==> config.mk <==
export PLATFORM = ihp-sg13g2
export DESIGN_NAME = nes_controller_emu
export DESIGN_NICKNAME = d
export VERILOG_FILES = /design/src/rtl/nes_controller_emu.sv
export SDC_FILE = /design/constraint.sdc
export NUM_CORES = 1
export LEC_CHECK = 0
export ABC_AREA = 0
export ABC_CLOCK_PERIOD_IN_PS = 2590
export BUFFER_PORTS_ARGS = -buffer_cell sg13g2_buf_2
export CAP_MARGIN = 20
export CORE_UTILIZATION = 60
export CTS_BUF_LIST = sg13g2_buf_4 sg13g2_buf_8
export DETAILED_ROUTE_END_ITERATION = 8
export PLACE_DENSITY = 0.83
export SETUP_SLACK_MARGIN = 0.2
export SYNTH_ARGS = -nofsm -noshare
export SYNTH_HDL_FRONTEND = slang
export SYNTH_SLANG_ARGS = --single-unit
==> constraint.sdc <==
create_clock -name clk -period 2.59 [get_ports clk]
set_input_delay 0.1295 -clock clk [delete_from_list [all_inputs] [get_ports clk]]
set_output_delay 0.1295 -clock clk [all_outputs]
set_load 0.02 [all_outputs]
==> src/rtl/nes_controller_emu.sv <==
// Responder end of the NES serial pad link: behaves like a 4021 shift register.
// It latches the live buttons while the host holds latch, then shifts them out active-low.
module nes_controller_emu #(
  parameter int SYNC_STAGES = 2,
  parameter int TIMEOUT     = 4096
) (
  input  logic       clk,
  input  logic       reset,
  input  logic       latch_in,
  input  logic       nes_clk_in,
  input  logic [7:0] buttons,
  output logic       data_out,
  output logic [3:0] bit_cnt,
  output logic       frame_done
);

  localparam int TW = (TIMEOUT > 2) ? $clog2(TIMEOUT) : 1;
  localparam logic [TW-1:0] TMO_LAST = TW'(TIMEOUT - 1);

  typedef enum logic [1:0] {
    IDLE  = 2'd0,
    LOAD  = 2'd1,
    SHIFT = 2'd2,
    DONE  = 2'd3
  } state_t;

  state_t                 state_q, state_d;
  logic [SYNC_STAGES-1:0] latch_sync_q, nclk_sync_q;
  logic                   latch_hist_q, nclk_hist_q;
  logic [7:0]             shreg_q, shreg_d;
  logic [3:0]             bit_cnt_q, bit_cnt_d;
  logic                   frame_done_q, frame_done_d;
  logic [TW-1:0]          tmo_q, tmo_d;

  logic latch_s, nclk_s;
  logic latch_rise, latch_fall, nclk_rise;

  assign latch_s    = latch_sync_q[SYNC_STAGES-1];
  assign nclk_s     = nclk_sync_q[SYNC_STAGES-1];
  assign latch_rise = latch_s & ~latch_hist_q;
  assign latch_fall = ~latch_s & latch_hist_q;
  assign nclk_rise  = nclk_s & ~nclk_hist_q;

  // Synchronizers plus one history flop each; only synchronized copies reach the FSM.
  always_ff @(posedge clk or posedge reset) begin
    if (reset) begin
      latch_sync_q <= '0;
      nclk_sync_q  <= '0;
      latch_hist_q <= 1'b0;
      nclk_hist_q  <= 1'b0;
    end else begin
      latch_sync_q <= {latch_sync_q[SYNC_STAGES-2:0], latch_in};
      nclk_sync_q  <= {nclk_sync_q[SYNC_STAGES-2:0], nes_clk_in};
      latch_hist_q <= latch_s;
      nclk_hist_q  <= nclk_s;
    end
  end

  always_ff @(posedge clk or posedge reset) begin
    if (reset) begin
      state_q      <= IDLE;
      shreg_q      <= 8'hFF;
      bit_cnt_q    <= 4'd0;
      frame_done_q <= 1'b0;
      tmo_q        <= '0;
    end else begin
      state_q      <= state_d;
      shreg_q      <= shreg_d;
      bit_cnt_q    <= bit_cnt_d;
      frame_done_q <= frame_done_d;
      tmo_q        <= tmo_d;
    end
  end

  always_comb begin
    state_d      = state_q;
    shreg_d      = shreg_q;
    bit_cnt_d    = bit_cnt_q;
    frame_done_d = 1'b0;
    tmo_d        = tmo_q;

    unique case (state_q)
      IDLE: ;
      LOAD: begin
        shreg_d   = ~buttons;
        bit_cnt_d = 4'd0;
        tmo_d     = '0;
        // A host clock coinciding with the latch fall is not counted.
        if (latch_fall) state_d = SHIFT;
      end
      SHIFT: begin
        if (nclk_rise) begin
          shreg_d   = {shreg_q[6:0], 1'b1};
          bit_cnt_d = bit_cnt_q + 4'd1;
          tmo_d     = '0;
          if (bit_cnt_q == 4'd7) begin
            frame_done_d = 1'b1;
            state_d      = DONE;
          end
        end else if (tmo_q == TMO_LAST) begin
          state_d = IDLE;
          shreg_d = 8'hFF;
          tmo_d   = '0;
        end else begin
          tmo_d = tmo_q + 1'b1;
        end
      end
      DONE: begin
        if (nclk_rise) shreg_d = {shreg_q[6:0], 1'b1};
      end
      default: state_d = IDLE;
    endcase

    // Latch rise wins over everything, including a same-cycle host clock edge.
    if (latch_rise) begin
      state_d      = LOAD;
      shreg_d      = ~buttons;
      bit_cnt_d    = 4'd0;
      frame_done_d = 1'b0;
      tmo_d        = '0;
    end
  end

  assign data_out   = shreg_q[7];
  assign bit_cnt    = bit_cnt_q;
  assign frame_done = frame_done_q;

endmodule

# Word-level counts from Yosys, hierarchy flattened

Index checks and enable logic that the tools add are counted.

Bitwise gates (word level): 7
Reductions and logical operators: 5
Add/subtract/negate cells: 2
Eq/ne operators: 10
Mux-type cells: 22

Operators by type and width:

| operator              | count |
|---|---|
| $mux 12               | 3 |
| $mux 8                | 4 |
| $pmux 12 s2           | 1 |
| $pmux 8 s3            | 1 |
| $add 12x1->12 const B | 1 |
| $eq 12x12->1 const B  | 1 |
| $mux 2                | 5 |
| $ne 3x3->1 const B    | 3 |
| $mux 4                | 2 |
| $ne 4x4->1 const B    | 2 |
| $not 8->8             | 1 |
| $pmux 4 s2            | 1 |
| $add 4x1->4 const B   | 1 |
| $eq 2x2->1 const B    | 2 |
| $eq 4x3->1 const B    | 1 |
| $mux 1                | 4 |
| $pmux 2 s2            | 1 |
| $reduce_and 4->1      | 1 |
| $reduce_bool 4->1     | 1 |
| $and 1x1->1           | 3 |
| $not 1->1             | 3 |
| $reduce_and 3->1      | 1 |
| $reduce_bool 3->1     | 1 |
| $eq 2x1->1 const B    | 1 |
| $reduce_and 2->1      | 1 |

Word-level logic and storage cells: 55
Bits of input ports: 12
Register bits: 33
Output and inout port bits: 6

# Logic depth before layout (Yosys ltp)

Gate-level depths: netlist of the first run.

Depth in word-level cells: 5
Depth in mapped cells: 6
Gate-level depth less buffers: 4

# Least setup slack after synthesis of the first run

No wires, ideal clock.

Kind: register -> register
From: reg state_q[0]
To: reg tmo_q[8]
Period minus slack after synthesis: 0.956 ns
Buffers on the path: 2
Library setup time: 0.122 ns
Data arrival time: 0.834 ns
Stages on the path, launching flop included: 7
Setup slack: 1.634 ns
Data required time: 2.468 ns
Cells stage by stage: dfrbpq_1 buf_4 xnor2_1 and2_1 buf_2 nor3_1 mux2_1

Longest elaborated chain between the ends: 3
Elaborated cells on any way between the ends: 5
Classes of those cells: eq/ne: 2; mux: 2; reduce/logical: 1

Ends and longest elaborated chain:

| what                                     | RTL line | RTL |
|---|---|---|
| from (decl)                              | 27       | `state_t state_q, state_d;` |
| from (signal assigned)                   | 67       | `state_q <= state_d;` |
| $eq 2x2->1 or $eq 2x1->1 (tied branches) | 82       | `unique case (state_q)` |
| $pmux 12 s2                              | 82       |  |
| $mux 12                                  | 115      | `if (latch_rise) begin` |
| to (signal assigned)                     | 71       | `tmo_q <= tmo_d;` |
| to (decl)                                | 33       | `logic [TW-1:0] tmo_q, tmo_d;` |

Several ways; a longest one is shown, not always the timed one.
A chain may end at the register's enable or synchronous reset.

# Worst setup path after layout of the first run

From: reg state_q[1]
To: reg tmo_q[9]

Same word-level chain as after synthesis.

==> results.toml, run 1 <==
[status]
status = "finished, final reports clean"

[floorplan]
start_util_pct = 64.4
num_tap_cells = 0
fp.dieH_um = 108
die_w_um = 108
io_pins = 18
std_cell_rows = 18
core_sq_um = 4930
die-area_sq_um = 11600

[detailed_routing]
drt_pass1_iterations = 4
ant_nets = 0
via_count = 1471
via_per_inst = 6.31
drc = 0
wl_per_cell_um = 22.5
drt_iter0_drc = 158
drt_wl_total_um = 5250

[critical_path]
worstSetupPathType = "reg2reg"
r2r_slack_ps = 1190
crit_required_ps = 2690
r2r_cells = 6
crit_path_end_kind = "flip-flop"
arrival_ps = 1500
startpoint_type = "flip-flop"
path_max_fanout = 8

[placement]
place_congestion = 0.456
dpl-instance-area_sq_um = 3310
dpl.hpwl_um = 3990
dp_worst_setup_slack_ps = 1230
dp_cells = 215
port_buffers = 17

[global_route]
grt_pass1_wl_um = 8870
grt-ovfl-total = 0
grt_util_all_layers_pct = 7.09
antenna_found_initial = 0
grt_pass1_vias = 1436
grt_max_degree = 9

[clocking]
root_buffer = "buf_4"
clkTransAtPathRegs_ps = 40
cts.sinks = 33
cts_hold_buf = 2
clock_latency_ps = 210
postCtsSetupRepairBufs = 0
numCtsBuffers = 9
cts-resized-gates = 0
clock_path_buffers = 2
cts_tree = "done"
cts.htree.levels = 3

[power_and_ir_drop]
p_leak_nw = 107
p_total_mw = 1.24
peakVddDrop_v = 0.00293
powerDensity_nw_per_um2 = 354

[finish]
finalNetCount = 240
postLayoutCellArea_sq_um = 3510
area_growth_pct = 10.5
drive_gt1_share_pct = 13.7
stdcell_count = 233
antenna-diode-count = 0

[synthesis]
avgSynthCellArea_sq_um = 16.3
synth_area_leaders = "dfrbpq_1, nor3_1, o21ai_1, inv_1, a21oi_1"
synthCells = 195
synth_cell_types = 32
synth_most_common_cell = "dfrbpq_1"
ys_seq_area_share_pct = 50.9
yosysTopAreaCellShare_pct = 50.9
synth_area_sq_um = 3180
ys_ff_latch = 33
yosys.area.top_type = "dfrbpq_1"
synth_nets = 207
yosys_warnings = 1
synth_common_cells = "dfrbpq_1, inv_1, nor3_1"
synth_top_flop_cell = "dfrbpq_1"

[timing]
slew_viol_final = 0
tightest_slew_ps = 398
setup_viol = 0
slew_headroom_pct = 84.1
drv_fanout = 0
post-route-min-period_ps = 1400
fin_tns_setup_ps = 0
hold_violations = 0
rsz0062_at_grt = "no"
skew_ps = 4.99
fin_ws_ps = 1190
finalCritPeriodShare_pct = 54.1
fmax_mhz = 714

[worst_hold_path]
min_delay_path_depth = 3
hold_class = "in2reg"

[run]
max_cap_violations = 0
[metal layers]
layer | vias to the layer above | share of wire (%) | global-route usage (%) | routed length [um]
Metal5 | - | 0 | 0 | 0
Metal4 | 0 | 4.5 | 0 | 235
Metal3 | 53 | 40 | 9.56 | 2080
Metal2 | 651 | 56 | 20.1 | 2940
Metal1 | 767 | - | - | -
[final timing paths]
kind	start	endpoint
worst max-delay path	state_q[1]$_DFFE_PP0P_	tmo_q[9]$_DFFE_PP0P_
worst min-delay path	buttons[0]	shreg_q[0]$_DFFE_PP1P_
worst max register to register	state_q[1]$_DFFE_PP0P_	tmo_q[9]$_DFFE_PP0P_
worst min register to register	latch_sync_q[0]$_DFF_PP0_	latch_sync_q[1]$_DFF_PP0_
max in group asynchronous	reset	bit_cnt[0]$_DFFE_PP0P_
min in group asynchronous	reset	tmo_q[11]$_DFFE_PP0P_
[layout make-up]
| cell class | instances | area (sq um) |
|---|---|---|
| Timing Repair Buffer | 32 | 281 |
| Sequential cell | 33 | 1620 |
| Clock buffer | 9 | 131 |
| Fill cell | 226 | 1420 |
| Multi-Input combinational cell | 124 | 1290 |
| Inverter | 28 | 154 |
| Clock inverter | 7 | 38.1 |
[worst max-delay path: stages, from the launching register on]
cell	delay (ps)
dfrbpq_1	230
buf_1	200
nand3b_1	260
nor2_2	200
buf_1	200
nor3_1	80
mux2_1	120
[power breakdown]
part	switching (mW)	internal [mW]
clock network	0.120	0.135
logic	0.128	0.0682
registers	0.0208	0.770
total	0.269	0.973
[cells by family after synthesis]
| logic type | after synthesis | synth area share [%] |
|---|---|---|
| simple gates | 70 | 21.4 |
| compound gates | 44 | 13.9 |
| buf+inv | 38 | 8.57 |
| flops | 33 | 50.9 |
| mux | 6 | 3.43 |
| xor+xnor | 4 | 1.83 |
[cell usage in the layout (no fill, tap or decap)]
master         Yosys  layout
nand4_1            4       4
mux2_1             6       6
dfrbpq_1          33      33
inv_2              1       1
nor2_1             5       5
or2_1              2       2
or4_1              1       1
nor3_2             1       1
inv_1             27      34
or3_1              1       1
a21o_1             6       6
buf_4              1       9
xnor2_1            4       4
nor4_2             2       2
a22oi_1            2       2
a221oi_1           3       3
o21ai_1           18      18
nand3b_1           1       1
and3_1             2       2
buf_2              3      17
nor3_1            21      21
buf_1              4      13
nand2_1           11      11
nand2b_1           5       5
nor2_2             1       1
dlygate4sd3_1      0       2
and2_1             2       2
and4_1             2       2
nand2_2            1       1
nor2b_1            3       3
nand3_1            5       5
a21oi_1           15      15
[through the flow]
step	util, %	hold WS [ps]
5_1_grt	71.2	70.1
2_1_floorplan	-	162
3_5_place_dp	67.1	188
3_3_place_gp	67.1	185
6_report	71.2	77.6
4_1_cts	71.2	76.1
[registers in the layout, summed over array words and instances, names as in the netlist]
signal / flops
tmo_q: 12
state_q: 2
bit_cnt: 4
latch_hist_q: 1
latch_sync_q: 2
shreg_q: 8
nclk_sync_q: 2
frame_done: 1
nclk_hist_q: 1
Note: power is estimated with default switching activity, not from simulation.
==> inputs of run 2 (changes only) <==
ABC_CLOCK_PERIOD_IN_PS = 1200   (was 2590)
CORE_UTILIZATION = 54   (was 60)
PLACE_DENSITY = 0.79   (was 0.83)
clock period = 1.2 ns   (was 2.59 ns; I/O delays follow)
==> results.toml, run 2 (synthesis results as in run 1) <==
[status]
status = "finished, final reports clean"

[global_route]
grt_max_degree = 9
grt_util_all_layers_pct = 6.96
grt_pass1_vias = 1512
grt-ovfl-total = 0
grt_pass1_wl_um = 9470
antenna_found_initial = 0

[run]
max_cap_violations = 0

[floorplan]
num_tap_cells = 0
core_sq_um = 5480
fp.dieH_um = 112
start_util_pct = 58.0
std_cell_rows = 19
io_pins = 18
die_w_um = 112
die-area_sq_um = 12500

[clocking]
cts.sinks = 33
clock_path_buffers = 2
numCtsBuffers = 9
clock_latency_ps = 230
cts_tree = "done"
clkTransAtPathRegs_ps = 40
root_buffer = "buf_4"
cts.htree.levels = 3

[timing]
drv_fanout = 0
setup_viol = 0
finalCritPeriodShare_pct = 94.7
fmax_mhz = 880
hold_violations = 0
slew_headroom_pct = 92.2
skew_ps = 10.5
holdWs_ps = 102
slew_viol_final = 0
fin_tns_setup_ps = 0
rsz0062_at_grt = "yes"
tightest_slew_ps = 196
fin_ws_ps = 64.1
post-route-min-period_ps = 1140

[power_and_ir_drop]
p_leak_nw = 120
peakVddDrop_v = 0.00638
powerDensity_nw_per_um2 = 717
p_total_mw = 2.86

[detailed_routing]
drt_iter0_drc = 134
drc = 0
wl_per_cell_um = 23.7
drt_pass1_iterations = 4
drt_wl_total_um = 6540
via_count = 1671
ant_nets = 0
via_per_inst = 6.05

[finish]
drive_gt1_share_pct = 25.7
finalNetCount = 283
stdcell_count = 276
largest_reg_flops = 12
antenna-diode-count = 0
postLayoutCoreUtil_pct = 72.8
area_growth_pct = 25.5
mostFrequentLayoutCells = "buf_1, inv_1, buf_2"
postLayoutCellArea_sq_um = 3990
regMostFlops = "tmo_q"
final_common_cell = "buf_1"

[critical_path]
r2r_start = "tmo_q[0]$_DFFE_PP0P_"
r2r_cells = 5
crit_start = "tmo_q[0]$_DFFE_PP0P_"
cp-endpoint = "shreg_q[0]$_DFFE_PP1P_"
crit_required_ps = 1310
path_max_fanout = 8
crit_path_end_kind = "flip-flop"
arrival_ps = 1240
worstSetupPathType = "reg2reg"
r2r_end = "shreg_q[0]$_DFFE_PP1P_"
r2r_slack_ps = 60
startpoint_type = "flip-flop"

[worst_hold_path]
hold_class = "in2reg"

[placement]
place_congestion = 0.468
dp_worst_setup_slack_ps = 76.3
port_buffers = 17
dp_cells = 221
dpl-instance-area_sq_um = 3370
dpl.hpwl_um = 3980
[run 2: changes by cell type in the layout (fill, tap and decap cells not counted), moves of 3 or more]
cell / change
buf_4: +4
dfrbpq_2: +10
buf_1: +28
buf_2: +8
a21oi_1: -3
dfrbpq_1: -10
a21oi_2: +3
[run 2: how the worst min path moves through the flow]
stage	slack, ps	start	cells past startpoint	end
after floorplan	90	latch_in	0	latch_sync_q[0]$_DFF_PP0_
after global placement	150	latch_in	1	latch_sync_q[0]$_DFF_PP0_
after detailed placement	150	latch_in	1	latch_sync_q[0]$_DFF_PP0_
after CTS	90	buttons[4]	5	shreg_q[4]$_DFFE_PP1P_
after global routing	100	buttons[1]	5	shreg_q[1]$_DFFE_PP1P_
final	100	buttons[4]	5	shreg_q[4]$_DFFE_PP1P_
[run 2: area by class of cell]
type	count	area [sq um]
fillers	238	1490
flip-flops and latches	33	1630
repair buffers	75	679
multi-input cells	124	1350
clock buffers	9	131
inverters	28	154
clock inverters	7	38.1
[run 2: critical path: stages (launching register included)]
cell and delay [ps]:
dfrbpq_2 210, and4_2 210, nand4_1 180, a22oi_1 180, buf_4 170, o21ai_1 70
[run 2: report_power, final]
group,total [mW],internal [mW],switching [mW]
combinational,0.563,0.231,0.332
clock,0.581,0.292,0.289
sequential,1.72,1.67,0.0480
total,2.86,2.19,0.669
[run 2: metal layers]
metal   vias to the layer above  track usage [%]  routed length [um]  share of wire [%]
Metal5                        -                0                   0                  0
Metal4                        0            0.154                 489                7.5
Metal3                       82             10.5                2490                 38
Metal2                      741             18.1                3560                 54
Metal1                      848                -                   -                  -
[run 2: timing repair]
| item | 4_1_cts | 5_1_grt |
|---|---|---|
| endpoints found under the hold margin | 3 | 0 |
| endpoints found under the setup margin | 18 | 25 |
| pin swaps | 7 | 14 |
| hold buffers | 3 | 0 |
| gates resized for setup | 13 | 24 |
| setup buffers | 13 | 23 |
==> inputs of run 3 (changes only) <==
ABC_CLOCK_PERIOD_IN_PS = 1000   (was 1200)
clock period = 1 ns   (was 1.2 ns; I/O delays follow)
==> results.toml, run 3 (synthesis results as in run 1) <==
[status]
status = "complete, but fails checks"
violations = "negative setup slack"

[global_route]
grt_pass1_vias = 1626
antenna_found_initial = 0
grt-ovfl-total = 0
grt_pass1_wl_um = 9900
grt_max_degree = 9
grt_util_all_layers_pct = 7.39

[power_and_ir_drop]
peakVddDrop_v = 0.00820
powerDensity_nw_per_um2 = 851
p_total_mw = 3.52
p_leak_nw = 116

[finish]
final_common_cell = "buf_1"
antenna-diode-count = 0
mostFrequentLayoutCells = "buf_1, inv_1, buf_2"
regArea_sq_um = 1630
postLayoutCoreUtil_pct = 75.3
area_growth_pct = 30.0
largest_reg_flops = 12
multi_input_area_sq_um = 1390
fill_cells = 216
finalNetCount = 292
drive_gt1_share_pct = 27.0
regMostFlops = "tmo_q"

[timing]
rsz0062_at_grt = "yes"
hold_violations = 0
skew_ps = 11.8
fin_ws_ps = -7.96
fmax_mhz = 992
tightest_slew_ps = 240
fin_tns_setup_ps = -11.5
drv_fanout = 0
finalCritPeriodShare_pct = 101
slew_headroom_pct = 90.4
setup_viol = 2
slew_viol_final = 0
post-route-min-period_ps = 1010

[detailed_routing]
wl_per_cell_um = 22.5
wl_metal2_um = 3430
wl_metal4_um = 451
drt_wl_total_um = 6410
via_count = 1752
ant_nets = 0
via_per_inst = 6.15
drt_iter0_drc = 204
wl_metal3_um = 2520
drc = 0
drt_pass1_iterations = 4

[clocking]
clock_latency_ps = 230
root_buffer = "buf_4"
numCtsBuffers = 9
clkTransAtPathRegs_ps = 40
cts_tree = "done"
clock_path_buffers = 2
cts.htree.levels = 3
cts.sinks = 33

[placement]
dpl.hpwl_um = 4290
place_congestion = 0.466
port_buffers = 17

[critical_path]
path_buf_inv = 1
crit_chain = "nand3b_1 > buf_1 > nor3_2 > mux2_1 > nor2_1"
crit_required_ps = 1100
arrival_ps = 1110
crit_family = "simple AND/OR/NAND/NOR gates"
r2r_slack_ps = -8
startpoint_type = "flip-flop"
worstSetupPathType = "reg2reg"
slowest_delay_ps = 220
crit_path_end_kind = "flip-flop"
critPathSlowestCell = "dfrbpq_2"
path_max_fanout = 4

[floorplan]
die-area_sq_um = 12500
fp.dieH_um = 112
num_tap_cells = 0
start_util_pct = 58.0
std_cell_rows = 19
die_w_um = 112
core_sq_um = 5480
io_pins = 18

[run]
max_cap_violations = 0

[worst_hold_path]
hold_class = "in2async"
==> run 3: cell types whose count changed in the layout (fill, tap and decap cells not counted), sizes merged <==
cell / before / now
buf: 81 / 90
==> run 3: worst register-to-register path, stage delays in order, from the launching register on <==
cell      delay [ps]
dfrbpq_2         220
nand3b_1         160
buf_1            140
nor3_2           120
mux2_1           190
nor2_1            50
==> run 3: power breakdown <==
group / switching (mW) / internal, mW / total [mW]
logic: 0.425 / 0.340 / 0.765
clock network: 0.346 / 0.351 / 0.697
registers: 0.0544 / 2.00 / 2.05
==> run 3: path summary, 6_finish.rpt <==
path,cells after the start,end,startpoint
max,5,bit_cnt[2]$_DFFE_PP0P_,state_q[1]$_DFFE_PP0P_
min,2,nclk_sync_q[0]$_DFF_PP0_,reset
max reg2reg,5,bit_cnt[2]$_DFFE_PP0P_,state_q[1]$_DFFE_PP0P_
min reg2reg,0,latch_sync_q[1]$_DFF_PP0_,latch_sync_q[0]$_DFF_PP0_
max in group asynchronous,3,tmo_q[4]$_DFFE_PP0P_,reset
min in group clk,5,shreg_q[7]$_DFFE_PP1P_,buttons[7]
==> run 3: per-stage QoR <==
step | cell area (sq um) | hold slack [ps] | setup slack [ps] | cells
finish | 4130 | 83.0 | -7.96 | 285
global route | 4130 | 64.4 | -73.8 | 285
CTS | 3970 | 1.76 | 4.02 | 279
detailed placement | 3560 | 141 | -56.8 | 245
global placement | 3560 | 141 | -2.92 | 245
floorplan | 3220 | 82.2 | 59.4 | 195
==> run 3: routing by layer <==
layer,global-route usage [%],vias to the layer above,part of all wire (%)
Metal1,-,865,-
Metal2,20.5,796,54
Metal3,10.1,91,39
Metal4,0.347,0,7.0
Metal5,0,-,0
==> run 3: layout make-up <==
class	instances	area share, %
clock buffers	9	3.16
clock inverters	7	0.923
inverters	28	4.04
multi-input cells	124	33.6
flip-flops and latches	33	39.4
repair buffers	84	18.9
==> run 3: what timing repair did <==
item                       CTS  global route
hold buffers                 2             1
pin swaps                   14            14
setup buffers               16             5
gates cloned                 0             0
resized for setup           24            23
hold endpoints to repair     2             1
setup endpoints to repair   27            27
